## src/rtl/exec_ctrl_pkg.sv

```systemverilog
// exec_ctrl_pkg: state encoding, opcode constants and reset defaults shared by exec_ctrl
package exec_ctrl_pkg;

    typedef enum logic [2:0] {
        FETCH0,
        FETCH1,
        OPER,
        EXEC,
        STORE,
        HALT
    } state_t;

    // Opcode nibble carried in byte0[7:4]; 0xxx selects an ALU function
    localparam logic [3:0] OP_ADI = 4'h0;
    localparam logic [3:0] OP_ADD = 4'h1;
    localparam logic [3:0] OP_SUB = 4'h2;
    localparam logic [3:0] OP_AND = 4'h3;
    localparam logic [3:0] OP_OR  = 4'h4;
    localparam logic [3:0] OP_XOR = 4'h5;
    localparam logic [3:0] OP_LSL = 4'h6;
    localparam logic [3:0] OP_LSR = 4'h7;
    localparam logic [3:0] OP_LDA = 4'h8;
    localparam logic [3:0] OP_STA = 4'h9;
    localparam logic [3:0] OP_JMP = 4'hA;
    localparam logic [3:0] OP_JZ  = 4'hB;
    localparam logic [3:0] OP_JC  = 4'hC;
    localparam logic [3:0] OP_HLT = 4'hF;

    localparam logic [7:0] RESET_PC_DEF = 8'h00;

endpackage

```

## src/rtl/exec_ctrl_op_decode.sv

```systemverilog
// op_decode: combinational classification of the opcode nibble
//   op        in   opcode, byte0[7:4]
//   needs_mem out  instruction reads a memory operand (non-ADI ALU ops, LDA)
//   is_alu    out  ALU instruction (op[3] = 0)
//   is_store  out  STA
//   is_branch out  JMP, JZ or JC
//   is_halt   out  HLT
//   func      out  ALU function, op[2:0]
module op_decode
    import exec_ctrl_pkg::*;
(
    input  logic [3:0] op,
    output logic       needs_mem,
    output logic       is_alu,
    output logic       is_store,
    output logic       is_branch,
    output logic       is_halt,
    output logic [2:0] func
);

    assign is_alu    = !op[3];
    assign needs_mem = (is_alu && op != OP_ADI) || op == OP_LDA;
    assign is_store  = op == OP_STA;
    assign is_branch = op == OP_JMP || op == OP_JZ || op == OP_JC;
    assign is_halt   = op == OP_HLT;
    assign func      = op[2:0];

endmodule

```

## src/rtl/exec_ctrl.sv

```systemverilog
// exec_ctrl: fetch/decode/execute sequencer driving an external 8-op ALU
//   clk_i, rst_i (async, active high), run_i (start fetching when high)
//   mem_*    byte-wide req/ack memory port; req, we, addr, wdata are registered
//            and held until the ack cycle
//   alu_*    operands/function out to the ALU, result and flags back in
//   pc_o, acc_o, fz_o, fc_o  architectural state; halted_o high in HALT
module exec_ctrl
    import exec_ctrl_pkg::*;
#(
    parameter int                WORD_W   = 8,
    parameter logic [WORD_W-1:0] RESET_PC = RESET_PC_DEF
) (
    input  logic              clk_i,
    input  logic              rst_i,
    input  logic              run_i,
    output logic              mem_req_o,
    output logic              mem_we_o,
    output logic [WORD_W-1:0] mem_addr_o,
    output logic [WORD_W-1:0] mem_wdata_o,
    input  logic [WORD_W-1:0] mem_rdata_i,
    input  logic              mem_ack_i,
    output logic [WORD_W-1:0] alu_a_imm_o,
    output logic [WORD_W-1:0] alu_a_mem_o,
    output logic [WORD_W-1:0] alu_b_o,
    output logic [2:0]        alu_func_o,
    input  logic [WORD_W-1:0] alu_result_i,
    input  logic              alu_fz_i,
    input  logic              alu_fc_i,
    output logic [WORD_W-1:0] pc_o,
    output logic [WORD_W-1:0] acc_o,
    output logic              fz_o,
    output logic              fc_o,
    output logic              halted_o
);

    state_t            state;
    logic [3:0]        op;
    logic [WORD_W-1:0] ir1;
    logic [WORD_W-1:0] opnd;
    logic              needs_mem;
    logic              is_alu;
    logic              is_store;
    logic              is_branch;
    logic              is_halt;
    logic [2:0]        func;
    logic              ack;
    logic              take;
    logic [WORD_W-1:0] pc_inc;
    logic [WORD_W-1:0] pc_next;

    op_decode u_dec (
        .op        (op),
        .needs_mem (needs_mem),
        .is_alu    (is_alu),
        .is_store  (is_store),
        .is_branch (is_branch),
        .is_halt   (is_halt),
        .func      (func)
    );

    // Ack only counts while a request is outstanding
    assign ack     = mem_req_o && mem_ack_i;
    assign pc_inc  = pc_o + 1'b1;
    // Branch conditions use the flags registered before this instruction
    assign take    = is_branch && (op == OP_JMP || (op == OP_JZ && fz_o) || (op == OP_JC && fc_o));
    assign pc_next = take ? ir1 : pc_o;

    assign alu_a_imm_o = ir1;
    assign alu_a_mem_o = opnd;
    assign alu_b_o     = acc_o;
    assign alu_func_o  = func;

    always_ff @(posedge clk_i or posedge rst_i) begin
        if (rst_i) begin
            state       <= FETCH0;
            pc_o        <= RESET_PC;
            acc_o       <= '0;
            fz_o        <= 1'b0;
            fc_o        <= 1'b0;
            op          <= '0;
            ir1         <= '0;
            opnd        <= '0;
            mem_req_o   <= 1'b0;
            mem_we_o    <= 1'b0;
            mem_addr_o  <= '0;
            mem_wdata_o <= '0;
            halted_o    <= 1'b0;
        end else begin
            case (state)
                FETCH0: begin
                    if (ack) begin
                        op         <= mem_rdata_i[7:4];
                        pc_o       <= pc_inc;
                        mem_addr_o <= pc_inc;
                        state      <= FETCH1;
                    end else if (!mem_req_o) begin
                        // run_i only gates the start of a fetch, never an issued one
                        mem_req_o  <= run_i;
                        mem_addr_o <= pc_o;
                    end
                end
                FETCH1: begin
                    if (ack) begin
                        ir1         <= mem_rdata_i;
                        pc_o        <= pc_inc;
                        mem_addr_o  <= mem_rdata_i;
                        mem_we_o    <= is_store;
                        mem_wdata_o <= acc_o;
                        mem_req_o   <= needs_mem || is_store;
                        halted_o    <= is_halt;
                        state       <= is_halt ? HALT : is_store ? STORE : needs_mem ? OPER : EXEC;
                    end
                end
                OPER: begin
                    if (ack) begin
                        opnd      <= mem_rdata_i;
                        mem_req_o <= 1'b0;
                        state     <= EXEC;
                    end
                end
                EXEC: begin
                    if (is_alu) begin
                        acc_o <= alu_result_i;
                        fz_o  <= alu_fz_i;
                        fc_o  <= alu_fc_i;
                    end else if (op == OP_LDA) begin
                        acc_o <= opnd;
                        fz_o  <= opnd == '0;
                    end
                    pc_o       <= pc_next;
                    mem_addr_o <= pc_next;
                    mem_req_o  <= run_i;
                    state      <= FETCH0;
                end
                STORE: begin
                    // Return through an idle FETCH0 cycle so STA takes four cycles
                    if (ack) begin
                        mem_req_o <= 1'b0;
                        mem_we_o  <= 1'b0;
                        state     <= FETCH0;
                    end
                end
                HALT: begin
                    halted_o <= 1'b1;
                end
                default: state <= FETCH0;
            endcase
        end
    end

endmodule

```

## config.mk

```make
export PLATFORM = asap7
export DESIGN_NAME = exec_ctrl
export DESIGN_NICKNAME = d
export VERILOG_FILES = /design/src/rtl/exec_ctrl_pkg.sv /design/src/rtl/exec_ctrl_op_decode.sv /design/src/rtl/exec_ctrl.sv
export SDC_FILE = /design/constraint.sdc
export NUM_CORES = 1
export LEC_CHECK = 0
export BUFFER_PORTS_ARGS = -buffer_cell BUFx2_ASAP7_75t_R
export CAP_MARGIN = 20
export CORE_MARGIN = 2
export CORE_UTILIZATION = 32
export CORNER = WC
export DETAILED_ROUTE_END_ITERATION = 8
export GPL_ROUTABILITY_DRIVEN = 1
export PLACE_DENSITY = 0.63
export SYNTH_ARGS = -nofsm -noshare
export SYNTH_HDL_FRONTEND = slang
export SYNTH_SLANG_ARGS = --single-unit
```

## constraint.sdc

```tcl
# times in ps, capacitances in fF
create_clock -name clk_i -period 1187 [get_ports clk_i]
set_input_delay 237.4 -clock clk_i [delete_from_list [all_inputs] [get_ports clk_i]]
set_output_delay 237.4 -clock clk_i [all_outputs]
set_load 0.5 [all_outputs]
```

-- Word level (Yosys, flattened, before mapping)
Index checks and enable logic that the tools add are counted.
- register bits: 60
- word-level logic and storage cells: 97
- output and inout port bits: 64
- input bits: 22
- muxes and demuxes: 28
- reduce and logical (&&, ||, !) cells: 33
- add/subtract/negate cells: 1
- bitwise operators: 2
- eq/ne operators: 20
- operators with widths (cell ; count):
    $mux W8 ; 7
    $eq A4 B4 Y1 const B ; 6
    $pmux W8 S3 ; 1
    $mux W3 ; 6
    $pmux W8 S2 ; 1
    $pmux W3 S5 ; 1
    $reduce_and A2 Y1 ; 7
    $ne A2 B2 Y1 const B ; 5
    $mux W1 ; 9
    $add A8 B1 Y8 const B ; 1
    $logic_not A8 Y1 ; 1
    $reduce_bool A4 Y1 ; 2
    $eq A3 B2 Y1 const B ; 2
    $eq A3 B3 Y1 const B ; 2
    $logic_or A1 B1 Y1 ; 6
    $ne A2 B1 Y1 const B ; 3
    $reduce_and A3 Y1 ; 2
    $reduce_bool A2 Y1 ; 3
    $logic_and A1 B1 Y1 ; 5
    $reduce_and A5 Y1 ; 1
    $pmux W1 S2 ; 2
    $pmux W1 S4 ; 1
    $reduce_and A4 Y1 ; 1
    $reduce_or A2 Y1 ; 2
    other kinds (6) ; 7

-- Depth between registers and ports, before layout
Gate-level depths: netlist (run 1).
- depth after elaboration: 8
- gate-level depth with buffers: 8
- depth with buffers taken out: 5

-- Cells and area by module
A second synthesis (run 1) with hierarchy kept.
- cells, all modules: 415
- area, all modules: 56.016 sq um
- modules (own cells, without submodules) (module ; cells each ; area each (sq um) ; times used ; seq. area each (sq um)):
    exec_ctrl ; 402 ; 54.865 ; 1 ; 22.745
    op_decode ; 13 ; 1.152 ; 1 ; 0.000

-- Worst setup path after synthesis (run 1)
OpenSTA, ideal clock, no wires.
- path type: input to register
- from: input port mem_ack_i
- to: register opnd[7], in the netlist alu_a_mem_o[7]
- data required time: 1153.0 ps
- stages: 7
- arrival: 462.8 ps
- path buffers: 2
- setup time: 34.0 ps
- slack: 690.2 ps
- cells stage by stage: INVx1 OR3x1 OR3x1 BUFx6f BUFx6f NAND2x1 OA21x2
- word-level cells in the longest chain between the ends: 2
- ends and longest elaborated chain (element ; RTL line ; text):
    start, declared ; exec_ctrl.sv:21 ; input logic mem_ack_i,
    $logic_and A1 B1 Y1 ; exec_ctrl.sv:62 ; assign ack = mem_req_o && mem_ack_i;
    $reduce_and A2 Y1 (no source line) ; - ;
    end signal, assigned ; exec_ctrl.sv:116 ; opnd <= mem_rdata_i;
    end, declared ; exec_ctrl.sv:39 ; logic [WORD_W-1:0] opnd;
No other way between the ends.
A chain may end at the register's enable or synchronous reset.

-- Worst setup path after layout (run 1)
- from: register mem_req_o
- to: output port mem_req_o
- RTL lines (element ; RTL line ; text):
    start, declared ; exec_ctrl.sv:16 ; output logic mem_req_o,
    start signal, assigned ; exec_ctrl.sv:98 ; mem_req_o <= run_i;
    start signal, assigned ; exec_ctrl.sv:109 ; mem_req_o <= needs_mem || is_store;
    start signal, assigned ; exec_ctrl.sv:132 ; mem_req_o <= run_i;
No word-level cell between the ends.

==> impl_metrics.ini, run 1 <==
[run_status]
status = finished clean

[detailed_routing]
wl_um = 1448
wl_per_cell_um = 2.288
drt-pass1-iter-count = 4
vias = 4323
drcViolationCount = 0
drt_iter0_drc = 111
drtAntennaViolNets = 0
viasPerCell = 6.829

[yosys]
avgSynthCellArea_um2 = 0.1359
ys_warn_count = 1
synth_comb_area_leader = compound AO/OA/AOI/OAI gates
synthArstFlopShare_pct = 100.0
synth.area.top_cells = DFFASRHQNx1, OA21x2, AO21x1
synth.largest_area_cell = DFFASRHQNx1
yosys.area.top_type_share_pct = 41.02
synth_area_um2 = 55.45
ys.flop_type = DFFASRHQNx1
seq_area_frac_synth_pct = 41.02
synthXorXnorAreaFrac_pct = 2.998
synth_compound_area_share_pct = 29.53
synth-simple-area-share_pct = 15.57
synthAdderAreaFrac_pct = 0
yosysUniqueCellTypes = 39
synth-seq-cells = 60
syn_inst = 408

[global_routing]
grtUsageTotal_pct = 5.916
grt_max_degree = 36
grt_overflow = 0
grt_pass1_vias = 3923
grt_first_pass_wirelength_um = 2216

[setup_path]
endpoint_kind = output port
path_cells = INVx1 > BUFx2
arrival_ps = 441
path_max_fanout = 17
slowest_stage = DFFASRHQNx1
crit_type = flop to output port
cp-start-kind = flop
critPathMaxStageDelay_ps = 171
cp.required_ps = 950

[floorplan]
core_area_um2 = 169.4
die_h_um = 17.16
die_area_um2 = 294.6
ios = 86
die_width_um = 17.16
initial_core_util_pct = 32.74
std_cell_rows = 48

[timing]
report.final.slew_viol_count = 0
timing.final.crit_share_pct = 57.16
tightest_slew_ps = 235.9
hold_viol_final = 0
setup_viol = 0
min_period_ps = 678.5
fmax_mhz = 1474
hold_ws_ps = 82.63
fin_worst_skew_ps = 6.185
rsz0062_at_grt = no
max_slew_margin_pct = 26.29
setup_tns_ps = 0

[cts]
cts_max_level = 3
postCtsSetupBuffers = 0
clockBufferDepth = 2
postCtsHoldBufs = 0
clock_latency_ps = 93
cts_tree = built
post_cts_resized = 0
clock_tree.root_cell = BUFx4
path_clk_slew_ps = 33
cts_sinks = 60
cts_buffers = 9

[layout]
stdcell_area_um2 = 66.06
diodes = 0
nNetsFinal = 554
syn2layout_area_growth_pct = 19.14
drive_gt1_share_pct = 37.99
final_util_pct = 39.01
mostFrequentLayoutCell = BUFx2
most-common-layout-cells = BUFx2, DFFASRHQNx1, TIEHIx1

[run]
maxCapViolations = 0

[placed_design]
placed_cell_area_um2 = 64.21
port_buffers = 85
post-dp-hpwl_um = 1118
gp_congestion = 0.5610

[power_and_ir_drop]
power-per-cell-area_nw_per_um2 = 4580
irDropWorstVdd_mv = 0.9990
power.leakage_nw = 636.9

[min_path]
hold_path_class = flop to flop
==> per-layer routing <==
metal,up-vias,GRT usage (%),wire (um)
M6,0,0,0
M2,2408,13.23,553
M5,0,1.498,43
M4,50,3.351,190
M7,-,0,0
M3,296,10.90,660
M1,1569,-,-
==> report_power, final <==
part / switching [W] / leakage, nW / total, W / internal (W)
registers: 0.0000220 / 161 / 0.000102 / 0.0000800
logic: 0.0000791 / 444 / 0.000162 / 0.0000828
clock network: 0.0000183 / 32.3 / 0.0000380 / 0.0000197
==> per-stage QoR <==
stage	std cells	setup WS (ps)	power [W]
after global routing	633	485.7	0.0003170
after detailed placement	617	543.1	0.0002671
after CTS	633	506.3	0.0003046
after floorplan	467	679.7	0.0002315
after global placement	617	543.1	0.0002653
final	633	508.5	0.0003026
==> cells in the mapped netlist, types with 2 or more instances <==
library cell,instances
AND2x2,18
AND3x1,12
AND4x1,4
AO21x1,33
AO221x1,5
AO22x1,2
AO32x1,5
AOI211x1,2
AOI21x1,13
AOI221x1,4
AOI22x1,10
BUFx2,25
BUFx3,2
BUFx6f,7
DFFASRHQNx1,60
INVx1,58
INVx2,4
NAND2x1,29
NOR2x1,9
OA211x2,15
OA21x2,42
OAI21x1,6
OR2x2,4
OR3x1,11
OR4x1,5
OR5x1,2
XNOR2x1,4
XNOR2x2,6
==> cells by family (layout without fill, tap and decap cells) <==
logic type | after synthesis | after routing
xor gates and xnor gates | 10 | 10
AOI/OAI and AO/OA | 143 | 143
other | 1 | 60
and+or+nand+nor | 96 | 96
buffers and inverters | 98 | 168
DFF | 60 | 60
==> worst max-delay path, delay by kind of cell (launching register included) <==
| family | cells | cell delay [ps] |
|---|---|---|
| DFF | 1 | 171 |
| buffers and inverters | 2 | 173 |
==> flip-flops by register name, indices dropped and copies added (netlist names) <==
signal / cells
halted_o: 1
op: 4
mem_we_o: 1
mem_addr_o: 8
state: 3
mem_req_o: 1
fz_o: 1
acc_o: 8
alu_a_mem_o: 8
pc_o: 8
alu_a_imm_o: 8
mem_wdata_o: 8
fc_o: 1
==> area by class of cell <==
cell class / count / area [um2]
clock inverters: 4 / 0.3499
repair buffers: 89 / 6.488
fillers: 868 / 103.3
inverters: 63 / 2.887
flip-flops and latches: 60 / 22.74
tie cells: 60 / 2.624
clock buffers: 12 / 1.502
well taps: 96 / 2.799
multi-input cells: 249 / 26.67
==> path summary, 6_finish.rpt <==
path	from	endpoint	slack, ps	depth (start not counted)
max	mem_req_o$_DFFE_PP0P_	mem_req_o	509	2
min	mem_addr_o[3]$_DFFE_PP0P_	mem_addr_o[3]$_DFFE_PP0P_	83	1
max reg2reg	mem_req_o$_DFFE_PP0P_	mem_we_o$_DFFE_PP0P_	536	5
min reg2reg	mem_addr_o[3]$_DFFE_PP0P_	mem_addr_o[3]$_DFFE_PP0P_	83	1
max in group asynchronous	rst_i	alu_a_mem_o[5]$_DFFE_PP0P_	833	3
min in group asynchronous	rst_i	acc_o[2]$_DFFE_PP0P_	165	2
Power figures use the tool's default switching activity.
==> run 2: changes to the inputs <==
==> constraint.sdc (replaced) <==
# times in ps, capacitances in fF
create_clock -name clk_i -period 710 [get_ports clk_i]
set_input_delay 142 -clock clk_i [delete_from_list [all_inputs] [get_ports clk_i]]
set_output_delay 142 -clock clk_i [all_outputs]
set_load 0.5 [all_outputs]
==> run 2 against run 1 <==
Non-clock buffer count grew 5. Total power up 67%. Setup slack got worse by 340 ps. Cell count grew 0.79%. Sequential power rose by 66%. Global-route usage hardly changed. Highest routed layer unchanged.
==> impl_metrics.ini, run 2 (same netlist as run 1, synthesis figures left out) <==
[run_status]
status = finished clean

[detailed_routing]
top_layer_used = M5
wl_m3_um = 656
wl_um = 1441
wl_per_cell_um = 2.259
drtAntennaViolNets = 0
vias = 4361
viasPerCell = 6.835
wl_m2_um = 560
drt-pass1-iter-count = 4
drcViolationCount = 0
drt_iter0_drc = 133
m4_wirelength_um = 187

[power_and_ir_drop]
p_total_w = 0.0005062
irDropWorstVdd_mv = 1.716
power.leakage_nw = 642.0
power-per-cell-area_nw_per_um2 = 7624

[floorplan]
die_h_um = 17.16
ios = 86
std_cell_rows = 48
core_area_um2 = 169.4
initial_core_util_pct = 32.74
die_width_um = 17.16
die_area_um2 = 294.6

[layout]
diodes = 0
syn2layout_area_growth_pct = 19.75
most-common-layout-cells = BUFx2, DFFASRHQNx1, TIEHIx1
mostFrequentLayoutCell = BUFx2
fill_cells = 839
drive_gt1_share_pct = 38.56
layout.cells.non_filler = 638
final_util_pct = 39.20
nNetsFinal = 559

[min_path]
hold_path_class = flop to flop
min_path_cells = 1

[setup_path]
reg2reg_setup_slack_ps = 164
worst-path-buf-inv = 1
cp-start-kind = flop
path_cells = INVx1 > AND3x1 > OA211x2 > AO22x1 > OA21x2
cp.required_ps = 771
crit_type = flop to flop
slowest_stage = AND3x1
reg2regPathDepth = 5
path_max_fanout = 17
cp.depth = 5
cp_top_family = compound AO/OA/AOI/OAI gates
arrival_ps = 607
critPathMaxStageDelay_ps = 137
endpoint_kind = flop

[placed_design]
gp_congestion = 0.5629
dp_cells = 622
port_buffers = 85
place_ws_ps = 171.8
post-dp-hpwl_um = 1129

[cts]
postCtsHoldBufs = 0
cts_sinks = 60
post_cts_resized = 0
cts_tree = built
cts_buffers = 9
cts_max_level = 3
path_clk_slew_ps = 32
clock_tree.root_cell = BUFx4
postCtsSetupBuffers = 0
clockBufferDepth = 2
clock_latency_ps = 92

[global_routing]
grtUsageTotal_pct = 5.915
grt_overflow = 0
grt_first_pass_wirelength_um = 2213
grt_max_degree = 39
grt_pass1_vias = 3933

[timing]
report.final.slew_viol_count = 0
fin_worst_skew_ps = 6.518
setup_viol = 0
max_slew_margin_pct = 30.77
hold_viol_final = 0
rsz0062_at_grt = no
fmax_mhz = 1832
tightest_slew_ps = 221.5
min_period_ps = 546.0
timing.final.crit_share_pct = 76.89
setup_tns_ps = 0
final.setup.worst_slack_ps = 164.0

[run]
maxCapViolations = 0
-- run 2: worst paths after layout --
path	to	from
max in group asynchronous	mem_addr_o[6]$_DFFE_PP0P_	rst_i
worst max register to register	mem_addr_o[2]$_DFFE_PP0P_	state[0]$_DFFE_PP0P_
worst min register to register	acc_o[2]$_DFFE_PP0P_	acc_o[2]$_DFFE_PP0P_
min in group asynchronous	alu_a_mem_o[2]$_DFFE_PP0P_	rst_i
worst max-delay path	mem_addr_o[2]$_DFFE_PP0P_	state[0]$_DFFE_PP0P_
worst min-delay path	acc_o[2]$_DFFE_PP0P_	acc_o[2]$_DFFE_PP0P_
-- run 2: area by class of cell --
type / instances / area (um2) / area share, %
clock buffer: 14 / 1.648 / 2.481
tap: 96 / 2.799 / 4.216
inverter: 63 / 2.887 / 4.348
multi-input combinational: 249 / 26.67 / 40.16
sequential: 60 / 22.74 / 34.26
tie: 60 / 2.624 / 3.953
clock inverter: 2 / 0.1750 / 0.2635
timing repair buffer: 94 / 6.853 / 10.32
-- run 2: layer usage --
layer  vias up  global-route usage, %
M1        1578                      -
M2        2454                  13.20
M3         283                  10.97
M4          46                  3.586
M5           0                  1.201
M6           0                      0
M7           -                      0
-- run 2: stage by stage --
step           hold WS, ps  instance area [um2]
2_1_floorplan        80.03                58.03
3_3_place_gp         83.62                64.57
3_5_place_dp         84.52                64.57
4_1_cts              84.33                66.40
5_1_grt              82.51                66.40
6_report             82.93                66.40
-- run 2: where the power goes --
group	switching (W)	internal, W	leakage (nW)
clock network	0.0000293	0.0000339	31.4
registers	0.0000356	0.000134	161
logic	0.000133	0.000140	450
total	0.000198	0.000307	642
==> run 3: changes to the inputs <==
==> constraint.sdc (replaced) <==
# times in ps, capacitances in fF
create_clock -name clk_i -period 570 [get_ports clk_i]
set_input_delay 114 -clock clk_i [delete_from_list [all_inputs] [get_ports clk_i]]
set_output_delay 114 -clock clk_i [all_outputs]
set_load 0.5 [all_outputs]
==> run 3 against run 2 <==
Clock skew shrank 0.10 ps. Sequential share of layout area is essentially flat. Routed wire length shrank 1.3%. Clock-buffer cell count shrank 3. Global-route usage shrank 0.088 points. Clock power grew 13%. Setup slack lost 81 ps. Register-to-register slack lost 81 ps. Fmax grew 12%. Sequential cell count is the same.
==> impl_metrics.ini, run 3 (same netlist as run 1, synthesis figures left out) <==
[layout]
final_util_pct = 39.26
nNetsFinal = 563
drive_gt1_share_pct = 39.01
mostFrequentLayoutCell = BUFx2
most-common-layout-cells = BUFx2, DFFASRHQNx1, TIEHIx1
stdcell_area_um2 = 66.48
syn2layout_area_growth_pct = 19.90
diodes = 0

[setup_path]
cp.required_ps = 656
cp-start-kind = flop
path_max_fanout = 13
crit_type = flop to flop
endpoint_kind = flop
arrival_ps = 572

[placed_design]
gp_congestion = 0.5540
post-dp-hpwl_um = 1124
port_buffers = 85
placed_cell_area_um2 = 64.87

[global_routing]
grt_overflow = 0
grt_max_degree = 55
grt_pass1_vias = 3895
grt_first_pass_wirelength_um = 2184
grtUsageTotal_pct = 5.827

[timing]
max_slew_margin_pct = 21.21
report.final.slew_viol_count = 0
timing.final.crit_share_pct = 85.35
fmax_mhz = 2056
fin_worst_skew_ps = 6.416
hold_viol_final = 0
tightest_slew_ps = 252.1
min_period_ps = 486.5
setup_tns_ps = 0
hold_ws_ps = 57.48
rsz0062_at_grt = no
setup_viol = 0

[cts]
postCtsSetupBuffers = 0
cts_buffers = 9
path_clk_slew_ps = 34
clock_latency_ps = 94
postCtsHoldBufs = 0
cts_tree = built
cts_max_level = 3
post_cts_resized = 0
clockBufferDepth = 2
cts_sinks = 60
clock_tree.root_cell = BUFx4

[min_path]
hold_path_class = input pin to flop

[detailed_routing]
wl_per_cell_um = 2.215
drcViolationCount = 0
vias = 4357
drtAntennaViolNets = 0
viasPerCell = 6.787
drt_iter0_drc = 163
drt-pass1-iter-count = 4
wl_um = 1422

[power_and_ir_drop]
irDropWorstVdd_mv = 1.803
power.leakage_nw = 642.8
power-per-cell-area_nw_per_um2 = 9406
p_total_w = 0.0006254

[floorplan]
die_area_um2 = 294.6
die_width_um = 17.16
ios = 86
initial_core_util_pct = 32.74
std_cell_rows = 48
die_h_um = 17.16
core_area_um2 = 169.4

[run]
maxCapViolations = 0

[run_status]
status = finished clean
[run 3: path summary, 6_finish.rpt]
| path | from | end | slack [ps] | cells after the start |
|---|---|---|---|---|
| hold / removal | mem_rdata_i[1] | alu_a_mem_o[1]$_DFFE_PP0P_ | 57 | 2 |
| setup reg to reg | state[0]$_DFFE_PP0P_ | fz_o$_DFFE_PP0P_ | 84 | 6 |
| min in group asynchronous | rst_i | alu_a_mem_o[1]$_DFFE_PP0P_ | 79 | 2 |
| setup / recovery | state[0]$_DFFE_PP0P_ | fz_o$_DFFE_PP0P_ | 84 | 6 |
| max in group asynchronous | rst_i | acc_o[6]$_DFFE_PP0P_ | 341 | 3 |
| hold reg to reg | acc_o[7]$_DFFE_PP0P_ | acc_o[7]$_DFFE_PP0P_ | 83 | 1 |
[run 3: report_power, final]
group / switching, W / internal [W]
combinational: 0.000175 / 0.000175
sequential: 0.0000366 / 0.000167
clock: 0.0000387 / 0.0000327
total: 0.000250 / 0.000375
[run 3: cell type report]
type | count | area (um2)
clock inverters | 5 | 0.4228
tie cells | 60 | 2.624
multi-input cells | 249 | 26.67
repair buffers | 98 | 7.144
fillers | 862 | 102.9
flip-flops and latches | 60 | 22.74
well taps | 96 | 2.799
inverters | 63 | 2.887
clock buffers | 11 | 1.196
[run 3: critical path: stages (launching register included)]
cell and delay, ps:
DFFASRHQNx1 96, INVx1 72, AND3x1 78, BUFx2 66, OAI21x1 72, AO221x1 65
OA21x2 28
[run 3: metrics by stage]
step | cells | worst slack (ps)
after floorplan | 467 | 158.9
after global placement | 626 | 75.29
after detailed placement | 626 | 69.19
after CTS | 642 | 86.16
after global routing | 642 | 64.88
final | 642 | 83.52
[run 3: routing by layer]
layer  up-vias  track usage (%)  routed length [um]
M2        2423            13.19                 539
M4          47            3.521                 203
M5           0            1.565                  41
M7           -                0                   0
M6           0                0                   0
M1        1585                -                   -
M3         302            10.37                 637
